## src/rtl/multicycle_control_unit.sv

```systemverilog
// Multi-cycle control FSM for the tinyRISC core: sequences fetch, decode, execute, memory
// and writeback, latches the decode flags, drives commit strobes and tracks errors.
module multicycle_control_unit #(
  parameter int OPCODE_W = 5,
  parameter int TIMEOUT  = 16,
  parameter int CNT_W    = 32
) (
  input  logic                clk,
  input  logic                rst,
  input  logic [OPCODE_W-1:0] opcode,
  input  logic                imem_ready,
  input  logic                dmem_ready,
  input  logic                stall_in,
  input  logic                flag_eq,
  input  logic                flag_gt,
  output logic [2:0]          state,
  output logic                isRet,
  output logic                isSt,
  output logic                isWb,
  output logic                isImmediate,
  output logic                isBeq,
  output logic                isBgt,
  output logic                isUBranch,
  output logic                isLd,
  output logic                isCall,
  output logic                fetch_req,
  output logic                ir_load,
  output logic                alu_en,
  output logic                dmem_req,
  output logic                dmem_we,
  output logic                rf_we,
  output logic [1:0]          wb_sel,
  output logic                pc_load,
  output logic [1:0]          pc_sel,
  output logic                instr_done,
  output logic [CNT_W-1:0]    retire_count,
  output logic                illegal_op,
  output logic                timeout_err
);

  typedef enum logic [2:0] {
    S_FETCH     = 3'd0,
    S_DECODE    = 3'd1,
    S_EXECUTE   = 3'd2,
    S_MEM       = 3'd3,
    S_WRITEBACK = 3'd4,
    S_ERROR     = 3'd7
  } state_t;

  localparam int WAIT_W = $clog2(TIMEOUT);

  state_t            cur;
  logic [WAIT_W-1:0] wait_cnt;
  logic [8:0]        flags;      // {Ret,St,Wb,Imm,Beq,Bgt,UBranch,Ld,Call}
  logic [8:0]        dec_flags;
  logic              legal;
  logic              ready;
  logic              wait_expired;
  logic              branch_taken;

  assign state = cur;
  assign {isRet, isSt, isWb, isImmediate, isBeq, isBgt, isUBranch, isLd, isCall} = flags;

  assign legal        = (opcode <= OPCODE_W'(7));
  assign ready        = (cur == S_FETCH) ? imem_ready : dmem_ready;
  assign wait_expired = !ready && (wait_cnt == WAIT_W'(TIMEOUT - 1));
  assign branch_taken = (isBeq & flag_eq) | (isBgt & flag_gt);

  // NOTE: every always_comb output gets a default first so no path can infer a latch.
  always_comb begin
    dec_flags = 9'b0;
    case (opcode)
      OPCODE_W'(0): dec_flags = 9'b001000000;
      OPCODE_W'(1): dec_flags = 9'b001100000;
      OPCODE_W'(2): dec_flags = 9'b001000010;
      OPCODE_W'(3): dec_flags = 9'b010000000;
      OPCODE_W'(4): dec_flags = 9'b000010100;
      OPCODE_W'(5): dec_flags = 9'b000001100;
      OPCODE_W'(6): dec_flags = 9'b000000001;
      OPCODE_W'(7): dec_flags = 9'b100000000;
      default:      dec_flags = 9'b0;
    endcase
  end

  always_comb begin
    fetch_req  = 1'b0;
    ir_load    = 1'b0;
    alu_en     = 1'b0;
    dmem_req   = 1'b0;
    dmem_we    = 1'b0;
    rf_we      = 1'b0;
    wb_sel     = 2'd0;
    pc_load    = 1'b0;
    pc_sel     = 2'd0;
    instr_done = 1'b0;
    case (cur)
      S_FETCH: begin
        fetch_req = 1'b1;
        ir_load   = imem_ready;
      end
      S_EXECUTE: begin
        pc_sel = isRet ? 2'd2 : (branch_taken ? 2'd1 : 2'd0);
        if (!stall_in) begin
          alu_en = 1'b1;
          if (isBeq | isBgt | isRet) begin
            pc_load    = 1'b1;
            instr_done = 1'b1;
          end
        end
      end
      S_MEM: begin
        dmem_req = 1'b1;
        dmem_we  = isSt;
        if (dmem_ready && isSt) begin
          pc_load    = 1'b1;
          instr_done = 1'b1;
        end
      end
      S_WRITEBACK: begin
        wb_sel = isLd ? 2'd1 : (isCall ? 2'd2 : 2'd0);
        pc_sel = isCall ? 2'd1 : 2'd0;
        if (!stall_in) begin
          rf_we      = 1'b1;
          pc_load    = 1'b1;
          instr_done = 1'b1;
        end
      end
      default: ;
    endcase
  end

  // NOTE: sequential state uses non-blocking assignments only, so every register samples pre-edge values.
  always_ff @(posedge clk) begin
    if (rst) begin
      cur          <= S_FETCH;
      wait_cnt     <= '0;
      flags        <= '0;
      retire_count <= '0;
      illegal_op   <= 1'b0;
      timeout_err  <= 1'b0;
    end else begin
      if (instr_done) retire_count <= retire_count + CNT_W'(1);

      // The wait counter only runs in the two handshake states, so it is zero on entry to either.
      if ((cur == S_FETCH || cur == S_MEM) && !ready) wait_cnt <= wait_cnt + WAIT_W'(1);
      else                                            wait_cnt <= '0;

      case (cur)
        S_FETCH: begin
          if (imem_ready) cur <= S_DECODE;
          else if (wait_expired) begin
            cur         <= S_ERROR;
            timeout_err <= 1'b1;
          end
        end
        S_DECODE: begin
          if (!stall_in) begin
            flags <= dec_flags;
            if (legal) cur <= S_EXECUTE;
            else begin
              cur        <= S_ERROR;
              illegal_op <= 1'b1;
            end
          end
        end
        S_EXECUTE: begin
          if (!stall_in) begin
            if (isBeq | isBgt | isRet) cur <= S_FETCH;
            else if (isLd | isSt)      cur <= S_MEM;
            else                       cur <= S_WRITEBACK;
          end
        end
        S_MEM: begin
          if (dmem_ready) cur <= isLd ? S_WRITEBACK : S_FETCH;
          else if (wait_expired) begin
            cur         <= S_ERROR;
            timeout_err <= 1'b1;
          end
        end
        S_WRITEBACK: begin
          if (!stall_in) cur <= S_FETCH;
        end
        default: cur <= S_ERROR;
      endcase
    end
  end

endmodule

```

## config.mk

```make
export PLATFORM = ihp-sg13g2
export DESIGN_NAME = multicycle_control_unit
export DESIGN_NICKNAME = d
export VERILOG_FILES = /design/src/rtl/multicycle_control_unit.sv
export SDC_FILE = /design/constraint.sdc
export NUM_CORES = 1
export LEC_CHECK = 0
export ABC_AREA = 1
export BUFFER_PORTS_ARGS = -buffer_cell sg13g2_buf_2
export CORE_MARGIN = 22
export CORE_UTILIZATION = 30
export CTS_CLUSTER_SIZE = 6
export DETAILED_ROUTE_END_ITERATION = 7
export PLACE_DENSITY = 0.46
export SLEW_MARGIN = 30
export SYNTH_ARGS = -nofsm -noshare
export SYNTH_HDL_FRONTEND = slang
export SYNTH_SLANG_ARGS = --single-unit
```

## constraint.sdc

```tcl
create_clock -name clk -period 2.5 [get_ports clk]
set_clock_uncertainty 0.2 [all_clocks]
set_input_delay 0.5 -clock clk [delete_from_list [all_inputs] [get_ports clk]]
set_output_delay 0.5 -clock clk [all_outputs]
set_load 0.005 [all_outputs]
```

==> flow_summary.yaml <==
clock_network:
  clkLatencyLatePin_ns: 0.23
  cts_resized: 0
  cts_root_buf: "buf_4"
  numCtsBuffers: 9
  clk_pin_slew_ns: 0.06
  postCtsSetupBuffers: 0
  numClockSinks: 50
  htree_levels: 3
  ctsHoldBuffers: 0
  cts_tree: "built"
  cts_max_path_buffers: 2
detailed_routing:
  via_count: 2382
  antenna_left: 0
  wl_per_cell_um: 21.1
  drc_errors: 0
  drt-pass1-iter-count: 4
  routed_wl_mm: 10.0
  vias_per_cell: 5.01
  initialDrtViolationCount: 139
floorplan:
  die_w_um: 171
  num_rows: 33
  fp.dieH_um: 171
  io_pins: 70
  tap_cells: 0
  design.die.area_sq_mm: 0.0292
  coreArea_sq_mm: 0.0157
  initial_core_util: 0.306
synth:
  ys_seq_area_frac: 0.508
  synth_cell_type_count: 26
  syn_inst: 338
  synth_seq_cells: 50
  synth_area_sq_mm: 0.00482
  syn_area_per_cell_sq_um: 14.3
  synth_warnings: 1
setup_path:
  worstPathMaxFanout: 6
  worstSetupPathType: "flop to flop"
  rrSetupSlack_ns: 0.38
  r2r_cells: 11
  worst_ep_arrival_time_ns: 2.03
  worst_path_max_delay_cell: "dfrbpq_1"
  slowest_delay_ns: 0.27
  reg2reg_from: "state[1]"
  cpMostUsedCell: "nand4_1"
  endpoint_kind: "flop"
  worstSetupStartpointType: "flop"
  required_ns: 2.42
  r2r_end: "retire_count[30]"
  crit_chain: "inv_4, nor2_1, nand4_1, nand3_1, nand4_1, nor3_2, nand4_1, nor3_2, nand3_1, nand2b_1, nor2b_2"
placement:
  hpwlAfterDp_mm: 8.17
  io_buffers: 69
  place_ws_ns: 0.235
  dp.cells: 460
  routabilityCongestion: 0.489
timing:
  finalCritPeriodShare: 0.846
  worstMarginPinSlew_ns: 0.349
  finalCriticalPeriod_ns: 2.12
  finalSetupTns_ns: 0
  finalHoldViolations: 0
  slew_headroom: 0.861
  drv_slew: 0
  rsz0062_at_grt: "no"
  whs_ns: 0.0778
  setup_violations: 0
  fmaxAchievable_mhz: 473
  layout_setup_ws_ns: 0.384
  drv_fanout: 0
power_and_ir_drop:
  clkPwrFrac: 0.186
  total_leakage_power_nw: 620
  internal-power_mw: 1.40
  p_seq_frac: 0.655
  peakVddDrop_mv: 3.45
  pwr-share-comb: 0.159
  pwr_density_cell_mw_per_mm2: 300
  switching_share: 0.223
  p_switching_mw: 0.400
hold_path:
  min_from: "wait_cnt[0]"
  holdPathStages: 1
  hold_end: "wait_cnt[0]"
  hp-class: "flop to flop"
final_layout:
  seq_area_sq_mm: 0.00245
  syn_to_final_growth_pct: 24.4
  multi_input_area_sq_mm: 0.00205
  final_core_util: 0.381
  drive_gt1_frac: 0.198
  nFillCells: 1064
  nNetsFinal: 483
  finalNonFillerCells: 475
  n_antenna_cell: 0
outcome:
  status: "finished, final reports clean"
grt:
  grt_antenna_before_repair: 0
  grt_max_degree: 9
  grt_pass1_wl_mm: 16.1
  overflow: 0
  grt_util_all_layers: 0.0487
  grt_pass1_vias: 2513
flow_run:
  max_cap_violations: 0
==> flip-flops by register name (all words and copies together), names as in the netlist <==
signal	flops
timeout_err	1
wait_cnt	4
flags	9
state	3
illegal_op	1
retire_count	32
==> critical path, delay by kind of cell, from the launching register on <==
family        cells  cell delay [ns]
buf+inv           1             0.06
flops             1             0.27
simple gates     10             1.46
==> area by class of cell <==
class	instances	share of cell area
Timing Repair Buffer	79	0.117
Multi-Input combinational cell	233	0.342
Clock inverter	6	0.00545
Clock buffer	9	0.0218
Sequential cell	50	0.409
Inverter	48	0.0451
Tie cell	50	0.0606
==> stage by stage <==
stage                     power (mW)  instance area (sq um)
final                           1.80                   5990
after CTS                       1.82                   5990
after global placement          1.49                   5830
after floorplan                 1.36                   5170
after global routing            1.90                   5990
after detailed placement        1.49                   5830
==> cells by family (layout without fill, tap and decap cells) <==
kind of cell / count (synthesis) / after routing / share of synthesized area
flops: 50 / 50 / 0.508
simple gates: 191 / 191 / 0.337
buf+inv: 54 / 142 / 0.0651
xor+xnor: 6 / 6 / 0.0181
other cells: 1 / 50 / 0.00151
compound gates: 36 / 36 / 0.0700
==> synth_stat cells, drive strengths merged <==
cell,number,share of area
nand2,59,0.091
nor2,51,0.078
a22oi,2,0.0045
nand3,17,0.032
a21o,2,0.0053
nor3,37,0.079
nand4,8,0.018
nand2b,4,0.0075
tiehi,1,0.0015
xor2,1,0.0030
dfrbpq,50,0.51
and2,5,0.0094
nor2b,7,0.015
and3,1,0.0026
inv,48,0.056
o21ai,9,0.017
xnor2,5,0.015
buf,6,0.0090
a21oi,23,0.043
nor4,2,0.0045
==> power by group through the flow <==
stage | registers (mW) | clock network, mW | logic (mW)
after global placement | 1.19 | 0 | 0.295
after CTS | 1.18 | 0.354 | 0.293
after floorplan | 1.19 | 0 | 0.177
after global routing | 1.18 | 0.383 | 0.335
after detailed placement | 1.20 | 0 | 0.292
final | 1.18 | 0.334 | 0.286
==> layer usage <==
| layer | wire length [um] | share of wire | vias to the layer above | GRT usage |
|---|---|---|---|---|
| Metal4 | 150 | 0.015 | 0 | 0 |
| Metal2 | 5480 | 0.55 | 1000 | 0.121 |
| Metal5 | 0 | 0 | - | 0 |
| Metal3 | 4410 | 0.44 | 31 | 0.0784 |
| Metal1 | - | - | 1351 | - |
==> cell usage in the layout (no fill, tap or decap) <==
cell type	count
nor2_1	50
buf_2	69
nor4_1	2
nand2_2	3
a21oi_1	23
a22oi_1	2
nor2b_2	3
nor2_2	1
inv_1	51
tiehi	50
inv_4	1
and3_1	1
buf_1	10
and2_1	5
nand2b_1	4
xnor2_1	5
a21o_1	2
nand4_1	8
nor2b_1	4
xor2_1	1
nand3_1	17
buf_4	9
o21ai_1	9
nor3_1	31
inv_2	2
nand2_1	56
nor3_2	6
dfrbpq_1	50
==> worst max-delay path by stage <==
stage,start,endpoint,slack (ns),cells past startpoint
finish,state[1],retire_count[30],0.38,11
global route,state[1],retire_count[10],0.05,16
CTS,state[1],retire_count[30],0.38,11
detailed placement,stall_in,retire_count[30],0.23,11
global placement,stall_in,retire_count[10],0.29,16
floorplan,dmem_ready,retire_count[30],0.58,9
Power figures use the tool's default switching activity.
